**src/rtl/enc_pwm_mixer.sv**
```systemverilog
// Multi-channel quadrature encoder front end: synchronise, debounce and count detents per channel,
// then drive one PWM output per channel from a shared free-running counter.
module enc_pwm_mixer #(
    parameter int CHANNELS = 3,
    parameter int WIDTH    = 8,
    parameter int DEBOUNCE = 8,
    parameter int SATURATE = 1,
    parameter int STEP     = 1
) (
    input  logic                      clk,
    input  logic                      reset,
    input  logic [CHANNELS-1:0]       enc_a,
    input  logic [CHANNELS-1:0]       enc_b,
    output logic [CHANNELS-1:0]       pwm_out,
    output logic [CHANNELS*WIDTH-1:0] value_out
);

    localparam logic [WIDTH:0]   STEP_W  = (WIDTH+1)'(STEP);
    localparam logic [WIDTH-1:0] VAL_MAX = {WIDTH{1'b1}};

    logic [CHANNELS-1:0] r_a_meta;
    logic [CHANNELS-1:0] r_a_sync;
    logic [CHANNELS-1:0] r_b_meta;
    logic [CHANNELS-1:0] r_b_sync;
    logic [WIDTH-1:0]    r_cnt;

    always_ff @(posedge clk or posedge reset) begin
        if (reset) begin
            r_a_meta <= '0;
            r_a_sync <= '0;
            r_b_meta <= '0;
            r_b_sync <= '0;
            r_cnt    <= '0;
        end else begin
            r_a_meta <= enc_a;
            r_a_sync <= r_a_meta;
            r_b_meta <= enc_b;
            r_b_sync <= r_b_meta;
            r_cnt    <= r_cnt + 1'b1;
        end
    end

    for (genvar g = 0; g < CHANNELS; g++) begin : g_ch
        logic [DEBOUNCE-1:0] r_hist_a;
        logic [DEBOUNCE-1:0] r_hist_b;
        logic [DEBOUNCE-1:0] w_hist_a_next;
        logic [DEBOUNCE-1:0] w_hist_b_next;
        logic                r_deb_a;
        logic                r_deb_b;
        logic                r_deb_a_d;
        logic                w_detent;
        logic [WIDTH-1:0]    r_value;
        logic [WIDTH:0]      w_sum;
        logic [WIDTH:0]      w_diff;
        logic [WIDTH-1:0]    w_value_next;
        logic                r_pwm;

        assign w_hist_a_next = {r_hist_a[DEBOUNCE-2:0], r_a_sync[g]};
        assign w_hist_b_next = {r_hist_b[DEBOUNCE-2:0], r_b_sync[g]};

        // The debounced level looks at the history including this edge's sample,
        // so a stable level lands DEBOUNCE+2 edges after it is first sampled.
        always_ff @(posedge clk or posedge reset) begin
            if (reset) begin
                r_hist_a  <= '0;
                r_hist_b  <= '0;
                r_deb_a   <= 1'b0;
                r_deb_b   <= 1'b0;
                r_deb_a_d <= 1'b0;
            end else begin
                r_hist_a  <= w_hist_a_next;
                r_hist_b  <= w_hist_b_next;
                if (&w_hist_a_next)
                    r_deb_a <= 1'b1;
                else if (~|w_hist_a_next)
                    r_deb_a <= 1'b0;
                if (&w_hist_b_next)
                    r_deb_b <= 1'b1;
                else if (~|w_hist_b_next)
                    r_deb_b <= 1'b0;
                r_deb_a_d <= r_deb_a;
            end
        end

        assign w_detent = r_deb_a & ~r_deb_a_d;
        assign w_sum    = {1'b0, r_value} + STEP_W;
        assign w_diff   = {1'b0, r_value} - STEP_W;

        // Carry/borrow out of the extra bit marks the clamp condition.
        always_comb begin
            w_value_next = r_value;
            if (w_detent) begin
                if (!r_deb_b)
                    w_value_next = (SATURATE != 0 && w_sum[WIDTH]) ? VAL_MAX : w_sum[WIDTH-1:0];
                else
                    w_value_next = (SATURATE != 0 && w_diff[WIDTH]) ? '0 : w_diff[WIDTH-1:0];
            end
        end

        always_ff @(posedge clk or posedge reset) begin
            if (reset) begin
                r_value <= '0;
                r_pwm   <= 1'b0;
            end else begin
                r_value <= w_value_next;
                r_pwm   <= (r_cnt < r_value);
            end
        end

        assign value_out[g*WIDTH +: WIDTH] = r_value;
        assign pwm_out[g]                  = r_pwm;
    end

endmodule

```
**config.mk**
```make
export PLATFORM = ihp-sg13g2
export DESIGN_NAME = enc_pwm_mixer
export DESIGN_NICKNAME = d
export VERILOG_FILES = /design/src/rtl/enc_pwm_mixer.sv
export SDC_FILE = /design/constraint.sdc
export NUM_CORES = 1
export LEC_CHECK = 0
export BUFFER_PORTS_ARGS = -buffer_cell sg13g2_buf_1
export CAP_MARGIN = 0
export CORE_MARGIN = 25
export CORE_UTILIZATION = 55
export DETAILED_ROUTE_END_ITERATION = 8
export PLACE_DENSITY_LB_ADDON = 0.3
export RECOVER_POWER = 100
export SYNTH_ARGS = -nofsm -noshare
export SYNTH_HDL_FRONTEND = slang
export SYNTH_SLANG_ARGS = --single-unit
```
**constraint.sdc**
```tcl
create_clock -name clk -period 3.69 [get_ports clk]
set_input_delay 1.107 -clock clk [delete_from_list [all_inputs] [get_ports clk]]
set_output_delay 1.107 -clock clk [all_outputs]
set_load 0.05 [all_outputs]
```
==> run summary, run 1 <==
The switching power total is 0.000625 W. The total nets after synthesis came out at 455. The area of the core came out at 14200 µm². The routed length on Metal2 is 6730 µm. The max-cap check violation count is 0. The slew at the pin closest to its max-slew limit is 533 ps. After the flow finishes, the layout carries non-filler instances totaling 524. The largest stage delay on the critical path is 270 ps.

The number of max-fanout violations in the final report came out at 1. The number of filler cells placed in the layout came out at 721. The area of placed instances is 8370 µm².

The wire length per cell after detailed routing is 24.0 µm. The routed via count is 3460. The mapped netlist covers 8120 µm². CTS saw 98 sinks. The via count of the first global-routing pass came to 3363. The library cells used most frequently in the layout, excluding fill and tap cells, are 98 x dfrbpq_1, 66 x buf_1, 47 x o21ai_1. The number of buffers on the longest clock path is 2.

The clock slew at the register clock pins of the worst setup and hold paths is 40 ps. The highest layer touched by signal routing is Metal4. In the finished design, the share of the clock period the worst path needs comes to 0.533. The number of register bits inferred by synthesis came out at 98.

The share of the core filled with cells in the final layout is 0.621. On the critical path the largest part of the delay comes from flip-flops. The wire length of the first global-routing pass is 20700 µm. The number of I/O pins is 35.

Together, buffers and inverters on the worst path number 1. At the worst endpoint, the arrival time is 860 ps. The final weighted congestion of routability-driven global placement is 0.507.

TritonCTS built the clock tree. Compared with the post-synthesis result, the final layout area differs by 8.38%. The sequential share of the synthesized area came out at 0.591. Setup repair after global routing left no endpoint under its margin.

The worst vdd rail ir drop came out at 4400 µV. The share of power burned in registers came out at 0.608. Headroom to the max-slew limit came out at 0.788. The final HPWL from detailed placement came out at 9430 µm. The checks that failed: max-fanout violations. The antenna cell count came out at 0. The remaining global-route overflow is 0. The signal on the critical path passes through buf_1. For this run, the number of Yosys warnings is 1. The count of inserted tapcells is 0. In this run the power density over the cells is 296 nW/µm². After the last flow step, the layout net total stands at 520. The global router's overall resource usage came out at 0.0599. STA classifies the critical path startpoint as a flop. The mean instance size in the synthesized netlist is 18.2 µm². Between clock sinks in the finished design, the worst skew comes to 3.95 ps. The first routing iteration left 172 violations. The leakage power came out at 383 nW.

The area used by multi-input combinational logic is 2880 µm². The die area came out at 29400 µm². Hold repair after CTS inserted 0 buffers. The later-pin clock latency in the skew report is 330 ps. The site row count is 31. Buffers placed on the I/O ports in this run total 34.

In the final layout, the share of cells above drive strength 1 is 0.0420. The share of total power dissipated in the clock network is 0.230. The class of the tightest hold or removal check is reg2reg. Internal power comes to 0.00198 W. The overall power after layout is 0.00260 W.

The number of endpoints with negative hold slack in the final report came out at 0. The initial antenna violation count came out at 0. The max-slew violation count was 0. The maximum number of pins on one net before global-route repair is 17. The width of the die came out at 172 µm. The first-pass detailed-route iteration total is 4.

The via-per-instance ratio is 6.60. The H-tree depth is 4. The wire length on Metal4 came out at 294 µm. The fraction of power spent switching nets came out at 0.240. The final critical-path required period is 1970 ps. The post-cts resize count came out at 0. The highest net fanout along the worst path is 8.

The total setup buffers inserted after CTS came out at 0. CTS placed an instance of buf_4 at the clock tree root. The worst setup path category is reg2out. The post-route standard cell area excluding fillers is 8800 µm².

The combinational group share of total power came out at 0.162. The total placed cells including tap cells is 493. The most used flip-flop cell after synthesis is dfrbpq_1. The peak clock frequency supported by timing came out at 0.509 GHz. The detail route stage leaves a number of antenna-violating nets equal to 0. The flow ran to the end, but the final reports show violations. The die boundary height is 172 µm.

The critical path data required time came out at 2580 ps. The post-synthesis cell type count came out at 32. The total setup violations reported at the end of the flow is 0. The register area is 4800 µm².

STA classifies the critical path endpoint as a primary output. Counting the buffers created by CTS gives 17. The effective utilization at floorplan came out at 0.573. In the detailed route, the total length drawn on Metal3 is 5560 µm. The remaining design rule violation count is 0. The total routed wirelength came out at 12600 µm. The gate count after technology mapping came out at 447. The most common cell after layout, fill and taps aside is dfrbpq_1. The slowest stage of the critical path belongs to the cell dfrbpq_1. The post-route setup TNS came out at 0 ps.
synth_stat cells, types with 2 or more instances:
| cell type | n | area, µm² |
|---|---|---|
| buf_4 | 5 | 72.6 |
| nor3_1 | 19 | 172 |
| nor2_1 | 17 | 123 |
| xor2_1 | 2 | 29.0 |
| a221oi_1 | 6 | 87.1 |
| a22oi_1 | 17 | 184 |
| and2_1 | 6 | 54.4 |
| and3_1 | 5 | 63.5 |
| buf_8 | 3 | 70.8 |
| or2_1 | 7 | 63.5 |
| nor3_2 | 4 | 65.3 |
| a21oi_1 | 33 | 299 |
| dfrbpq_1 | 98 | 4800 |
| nor2b_1 | 13 | 118 |
| inv_1 | 31 | 169 |
| nand4_1 | 12 | 131 |
| a21o_1 | 15 | 191 |
| nand2_1 | 30 | 218 |
| buf_1 | 12 | 87.1 |
| a21oi_2 | 2 | 29.0 |
| nand2b_1 | 16 | 145 |
| nand3_1 | 22 | 200 |
| o21ai_1 | 47 | 426 |
| xnor2_1 | 9 | 131 |
| nor4_1 | 9 | 98.0 |
cell families (layout without fill, tap and decap cells):
| logic type | after synthesis | count (layout) | synth area share |
|---|---|---|---|
| buf+inv | 52 | 129 | 0.0500 |
| flops | 98 | 98 | 0.591 |
| compound gates | 120 | 120 | 0.150 |
| xor+xnor | 11 | 11 | 0.0197 |
| simple gates | 166 | 166 | 0.189 |
routing by layer:
| metal | vias up | GRT usage |
|---|---|---|
| Metal3 | 71 | 0.0945 |
| Metal2 | 1588 | 0.151 |
| Metal4 | 0 | 0 |
| Metal1 | 1801 | - |
| Metal5 | - | 0 |
power by group through the flow:
stage | Sequential, W | Clock (W) | Combinational [W]
after floorplan | 0.00170 | 0 | 0.000237
after global placement | 0.00159 | 0 | 0.000422
after detailed placement | 0.00160 | 0 | 0.000429
after CTS | 0.00158 | 0.000613 | 0.000429
after global routing | 0.00160 | 0.000657 | 0.000458
final | 0.00158 | 0.000599 | 0.000422
worst paths after layout:
path | from | end | slack (ps) | depth (start not counted)
min in group asynchronous | reset | g_ch[0].r_value[7] | 1070 | 2
max | g_ch[2].r_value[4] | value_out[20] | 1720 | 1
min reg2reg | r_b_meta[0] | r_b_sync[0] | 190 | 0
max reg2reg | g_ch[2].r_value[0] | g_ch[2].r_value[3] | 1950 | 7
min | r_b_meta[0] | r_b_sync[0] | 190 | 0
max in group asynchronous | reset | g_ch[1].r_hist_b[2] | 1890 | 5
registers in the layout, indices dropped and copies added, names as in the netlist:
| register | count |
|---|---|
| g_ch.r_value | 24 |
| g_ch.r_hist_a | 21 |
| g_ch.r_hist_b | 21 |
| r_cnt | 8 |
| g_ch.r_deb_a | 3 |
| g_ch.r_deb_a_d | 3 |
| g_ch.r_deb_b | 3 |
| g_ch.r_pwm | 3 |
| r_a_meta | 3 |
| r_a_sync | 3 |
| r_b_meta | 3 |
| r_b_sync | 3 |
metrics by stage:
| step | setup WS (ps) | hold slack [ps] |
|---|---|---|
| global route | 1660 | 202 |
| detailed placement | 1520 | 185 |
| CTS | 1690 | 194 |
| floorplan | 687 | 184 |
| global placement | 1570 | 184 |
| finish | 1720 | 194 |
layout make-up:
type                       instances  share of cell area
inverter                          32              0.0200
clock buffer                      17              0.0445
multi-input combinational        297               0.327
sequential                        98               0.545
clock inverter                    14             0.00866
timing repair buffer              66              0.0544
(Power assumes the default switching activity.)
==> run 2: changes to the inputs <==
==> constraint.sdc (replaced) <==
create_clock -name clk -period 2 [get_ports clk]
set_input_delay 0.6 -clock clk [delete_from_list [all_inputs] [get_ports clk]]
set_output_delay 0.6 -clock clk [all_outputs]
set_load 0.05 [all_outputs]
==> run summary, run 2 (synthesized netlist as in run 1, its figures left out) <==
The run finished, with violations left. The final reports fail on max-fanout violations. The endpoint identified for the worst register-to-register timing path is g_ch[1].r_value[1]. The cts-stage hold buffer count came out at 0. The most critical setup path has its startpoint at g_ch[1].r_value[1].

The number of buffers on the longest clock path is 2. The share of power burned in registers is 0.607. The register with the most flip-flops in the layout has 24 of them. The most numerous cell type found on the critical path is buf_1. The floorplan step defined a die boundary enclosing 29400 µm². The total routed wirelength came out at 12800 µm. The max-cap check violation count came out at 0. The later-pin clock latency in the skew report is 340 ps. The post-route setup TNS came out at 0 ps. The first-pass detailed-route iteration total is 4. The initial antenna violation count came out at 0. In this run the power spent charging and discharging nets is 0.00116 W.

The width of the die came out at 172 µm. Routed signal wires occupy layers up through Metal4. In this run the count of I/O pins placed on the die edge is 35.

Counting flops per register, the top entry is g_ch.r_value. Leaving out fill and tap cells, the most frequent cell in the layout is dfrbpq_1. The kind of capture point of the worst setup path is a primary output. The total placed cells including tap cells is 496. Detailed routing placed a total of 5410 µm of wire on Metal3. By startpoint and endpoint, the worst setup path is classified as reg2out. The number of endpoints with negative hold slack in the final report was 0. The via-per-instance ratio came out at 6.58. The clock slew at the register clock pins of the worst setup and hold paths is 40 ps. In this run, the number of DRC markers left after iteration 0 of detailed routing was 160. Clock tree synthesis selected as its root buffer the cell buf_4. The max-slew violation count is 0. The share of the clock period used by the worst path came out at 0.781. The area of the core came out at 14200 µm². The count of buffers from port buffering came out at 34. The area growth from synthesis to final layout came out at 8.64%. The final setup skew is 3.81 ps. The fraction of power consumed by the clock network is 0.230. The wire length per cell after detailed routing is 24.3 µm. The peak clock frequency supported by timing came out at 0.640 GHz. The number of setup buffers added after CTS is 0. The remaining design rule violation count is 0. Traced cell by cell, the critical path runs through buf_1 -> buf_1. The post-route non-filler standard cell count came out at 527. The largest stage delay on the critical path came out at 240 ps.

The wire length on Metal4 came out at 325 µm. The final HPWL from detailed placement came out at 9690 µm. The routed via count came out at 3468. The site row count is 31. The count of inserted tapcells is 0. The largest individual stage delay along the critical path comes from the cell dfrbpq_1. The congestion estimate from routability-driven global placement came to 0.500. The fraction of power spent switching nets is 0.241. The slew at the pin closest to its max-slew limit is 508 ps. The routed length on Metal2 came out at 7080 µm.

The final layout net count came out at 523. The number of buffers added by the clock tree synthesis step came out at 17. STA classifies the critical path startpoint as a flop. The largest registers in the layout are g_ch.r_value x24, g_ch.r_hist_a x21, g_ch.r_hist_b x21. Setup slack on the worst reg-to-reg path comes out at 480 ps.

The share of cells above drive strength 1 is 0.0417. The final antenna-violating net count is 0. The number of clock sinks is 98. The class of the tightest hold or removal check is reg2reg.

The effective utilization at floorplan is 0.573. The critical path data required time is 1400 ps. The worst vdd rail ir drop came out at 6570 µV. Setup violations remaining at the end of the flow were counted as 0. The wire length of the first global-routing pass came out at 21100 µm. The number of max-fanout violations in the final report is 1.

The arrival time at the worst endpoint is 960 ps. The maximum number of pins on one net before global-route repair came out at 17. The cell internal power dissipation is 0.00365 W. Of all nets on the critical path, the largest fanout is 8. The startpoint identified for the worst register-to-register timing path is g_ch[1].r_value[1]. The post-cts resize count is 0.

The leakage power came out at 380 nW. In this run the vertical extent of the chip is 172 µm. The combinational group share of total power is 0.162.

The worst-case headroom to the max-slew limit came out at 0.797. Following the worst setup path forward leads to its endpoint at value_out[9]. The final critical-path required period is 1560 ps. The power density of the placed cells came out at 546 nW/µm². The depth of the most critical reg-to-reg path is 6. The antenna cell count is 0. The remaining global-route overflow is 0. The via count of the first global-routing pass is 3373.

Leaving out fill and tap cells, the most frequent cells in the layout are 98 x dfrbpq_1, 69 x buf_1, 47 x o21ai_1. Setup repair after global routing left no endpoint under its margin. TritonCTS built the clock tree. The H-tree depth came out at 4. The global router's overall resource usage is 0.0615.
run 2: changes by cell type in the layout (fill, tap and decap cells not counted):
cell   before  now
buf_1      66   69
run 2: how the worst min path moves through the flow:
| stage | startpoint | end | slack [ps] | cells after the start |
|---|---|---|---|---|
| 2_1_floorplan | r_a_meta[0] | r_a_sync[0] | 180 | 0 |
| 3_3_place_gp | r_b_meta[1] | r_b_sync[1] | 190 | 0 |
| 3_5_place_dp | r_b_meta[1] | r_b_sync[1] | 180 | 0 |
| 4_1_cts | r_b_meta[1] | r_b_sync[1] | 200 | 0 |
| 5_1_grt | r_b_meta[0] | r_b_sync[0] | 200 | 0 |
| 6_report | r_b_meta[0] | r_b_sync[0] | 190 | 0 |
run 2: area by class of cell:
type	count	area, µm²
Clock buffer	17	392
Clock inverter	14	76.2
Multi-Input combinational cell	297	2880
Sequential cell	98	4800
Timing Repair Buffer	69	501
Fill cell	713	5350
Inverter	32	176
run 2: worst max-delay path, delay by kind of cell (launching register included):
family	cells	cell delay (ps)
buf+inv	2	380
flops	1	240
run 2: layer usage:
layer | track usage | vias up
Metal5 | 0 | -
Metal4 | 0 | 0
Metal3 | 0.0909 | 75
Metal2 | 0.163 | 1592
Metal1 | - | 1801
run 2: power by group through the flow:
stage / Sequential, W / Combinational, W / Clock [W]
global route: 0.00295 / 0.000858 / 0.00121
CTS: 0.00293 / 0.000795 / 0.00114
finish: 0.00292 / 0.000781 / 0.00111
global placement: 0.00294 / 0.000777 / 0
detailed placement: 0.00295 / 0.000792 / 0
floorplan: 0.00313 / 0.000437 / 0
run 2: per-stage QoR:
stage	hold slack (ps)	power, W	utilization	cell area (µm²)	setup slack [ps]
6_report	194	0.00482	0.623	8830	439
4_1_cts	196	0.00486	0.626	8880	416
3_5_place_dp	184	0.00374	0.593	8410	630
2_1_floorplan	184	0.00356	-	8120	336
5_1_grt	198	0.00501	0.623	8830	305
3_3_place_gp	186	0.00372	0.593	8410	658
==> run 3: changes to the inputs <==
==> constraint.sdc (replaced) <==
create_clock -name clk -period 1.6 [get_ports clk]
set_input_delay 0.48 -clock clk [delete_from_list [all_inputs] [get_ports clk]]
set_output_delay 0.48 -clock clk [all_outputs]
set_load 0.05 [all_outputs]
==> run summary, run 3 (synthesized netlist as in run 1, its figures left out) <==
The flow ran to the end, but the final reports show violations. The checks that failed: max-fanout violations. For this configuration, the core starts out at a cell density of 0.573. The critical path data required time came out at 1120 ps.

The number of buffer and inverter instances along the worst setup path came out at 2. The die area is 29400 µm². In the final layout, the registers with the most flip-flops are g_ch.r_value x24, g_ch.r_hist_a x21, g_ch.r_hist_b x21. During tapcell insertion the tool placed 0 well taps. The total routed wirelength came out at 12700 µm. Based on the critical path, the design can be clocked at up to 0.689 GHz.

The max-slew violation count came out at 0. Setup repair after global routing left no endpoint under its margin. The setup slack after layout came out at 148 ps. The hold-critical path depth came out at 0. Summed over all nets, the switching power comes to 0.00145 W. The site row count is 31.

The max-cap check violation count came out at 0. The register with the most flip-flops in the layout has 24 of them. The highest net fanout along the worst path is 7.

The internal power of the cells totals 0.00457 W. The share of the clock period used by the worst path is 0.908. TritonCTS built the clock tree.

Summed over all nets, the half-perimeter wirelength after detailed placement is 9450 µm. The initial antenna violation count came out at 0. The wire length per cell after detailed routing is 24.0 µm. The global router's overall resource usage is 0.0612. The final weighted congestion of routability-driven global placement came out at 0.500. The total placed cells including tap cells is 501. The fraction of power spent switching nets came out at 0.241. The slew at the pin closest to its max-slew limit came out at 352 ps.

For this block, the initial DRC count from the detailed router was 217. The remaining design rule violation count is 0. The number of buffers added by the clock tree synthesis step came out at 17. The share of cells above drive strength 1 is 0.0432. The fraction of power consumed by the clock network is 0.230. The remaining global-route overflow came out at 0.

The wire length of the first global-routing pass is 21200 µm. Across the VDD grid, the largest voltage drop is 11400 µV. The number of clock sinks came out at 98. The die is 172 µm tall. The count of buffers from port buffering came out at 34. The library cell used most frequently in the layout, excluding fill and tap cells, is dfrbpq_1. After floorplanning, the core was sized to cover 14200 µm². The post-route setup TNS came out at 0 ps.

The worst setup path category is reg2out. In this run the critical register-to-register path is captured at g_ch[2].r_value[6]. The H-tree depth is 4.

The wire length on Metal4 came out at 312 µm. The area growth from synthesis to final layout came out at 9.22%. The post-route non-filler standard cell count came out at 532.

The via-per-instance ratio is 6.45. The share of total power dissipated in combinational logic is 0.164. The detail route stage leaves a number of antenna-violating nets equal to 0. 0 antenna diodes ended up in the layout.

The leakage power is 376 nW. On the critical path the largest part of the delay comes from buffers and inverters. After layout, the minimum clock period comes to 1450 ps. The critical path crosses 2 cells after its start point. The share of total power dissipated in sequential elements is 0.606. The tightest min-delay check is of the reg2reg type. Leaving out fill and tap cells, the most frequent cells in the layout are 98 x dfrbpq_1, 74 x buf_1, 47 x o21ai_1.

The routed layout has 3434 vias. The via count of the first global-routing pass came to 3468. The maximum number of pins on one net before global-route repair is 17. The path with the worst hold slack has its endpoint at r_b_sync[1]. The worst slack at placement is 288 ps. Clock tree synthesis selected as its root buffer the cell buf_4. The post-cts resize count is 0.

The most frequent cell on the critical path is buf_1. The worst register-to-register path has a setup slack of 250 ps. The largest register by flop count is g_ch.r_value. The worst setup path is launched from a flop.

The amount of wire on Metal3 after detailed routing is 5580 µm. The later-pin clock latency in the skew report is 330 ps. Traced cell by cell, the critical path runs through buf_1 -> buf_1. Setup violations remaining at the end of the flow were counted as 0. The worst register-to-register path begins at g_ch[2].r_value[0].

The pre-antenna-repair detailed-routing pass consisted of 4 iterations. The cts-stage hold buffer count came out at 0. The worst-case headroom to the max-slew limit is 0.859.

The arrival time at the worst endpoint is 970 ps. For this run, the slowest stage of the critical path takes 250 ps. The number of buffers on the longest clock path is 2. On the critical path, the stage with the largest delay is an instance of dfrbpq_1.

After routing the design area is 8870 µm². The share of the core filled with cells in the final layout is 0.626. The area of placed instances is 8440 µm². In this run the most critical hold path is launched from r_b_meta[1]. The kind of capture point of the worst setup path is a primary output. Clock-pin slew was measured on the worst setup and hold paths at 40 ps. The final layout net count came out at 528. The depth of the most critical reg-to-reg path is 7.

The total setup buffers inserted after CTS came out at 0. The number of endpoints with negative hold slack in the final report was 0. The final setup skew is 6.09 ps. The number of max-fanout violations in the final report came out at 1. The number of I/O pins is 35. The floorplan step set the die width to 172 µm.

After detailed routing, the wire length on Metal2 is 6860 µm. Power spread over the standard cell area amounts to 678 nW/µm².
[run 3: cell type report]
| cell class | instances | area, µm² |
|---|---|---|
| Clock buffer | 17 | 392 |
| Clock inverter | 14 | 76.2 |
| Fill cell | 726 | 5300 |
| Inverter | 32 | 176 |
| Multi-Input combinational cell | 297 | 2890 |
| Sequential cell | 98 | 4800 |
| Timing Repair Buffer | 74 | 537 |
[run 3: how the worst max path moves through the flow]
stage	start	end	slack, ps
after global placement	g_ch[0].r_value[3]	g_ch[0].r_value[1]	320
after CTS	g_ch[1].r_value[1]	value_out[9]	130
after floorplan	reset	g_ch[0].r_deb_a	60
after detailed placement	g_ch[0].r_value[3]	g_ch[0].r_value[1]	290
final	g_ch[1].r_value[1]	value_out[9]	150
after global routing	g_ch[1].r_value[1]	value_out[9]	80
[run 3: worst reg2reg max path, stage by stage (launching register included)]
cell	delay [ps]
dfrbpq_1	190
buf_1	130
nor3_1	320
nand4_1	320
nand2_1	90
o21ai_1	60
o21ai_1	90
a21oi_1	40
[run 3: metal layers]
layer   share of wire  global-route usage
Metal5              0                   0
Metal4          0.024                   0
Metal2           0.54               0.158
Metal3           0.44              0.0937
[run 3: through the flow]
step | power, W | hold WS (ps)
floorplan | 0.00446 | 184
global placement | 0.00465 | 184
detailed placement | 0.00467 | 185
CTS | 0.00606 | 197
global route | 0.00627 | 185
finish | 0.00602 | 194
[run 3: power by group through the flow]
stage          registers [W]  logic (W)  clock network, W
5_1_grt              0.00367    0.00109           0.00151
3_5_place_dp         0.00368   0.000993                 0
4_1_cts              0.00365    0.00100           0.00141
2_1_floorplan        0.00391   0.000546                 0
6_report             0.00365   0.000987           0.00138
3_3_place_gp         0.00367   0.000976                 0
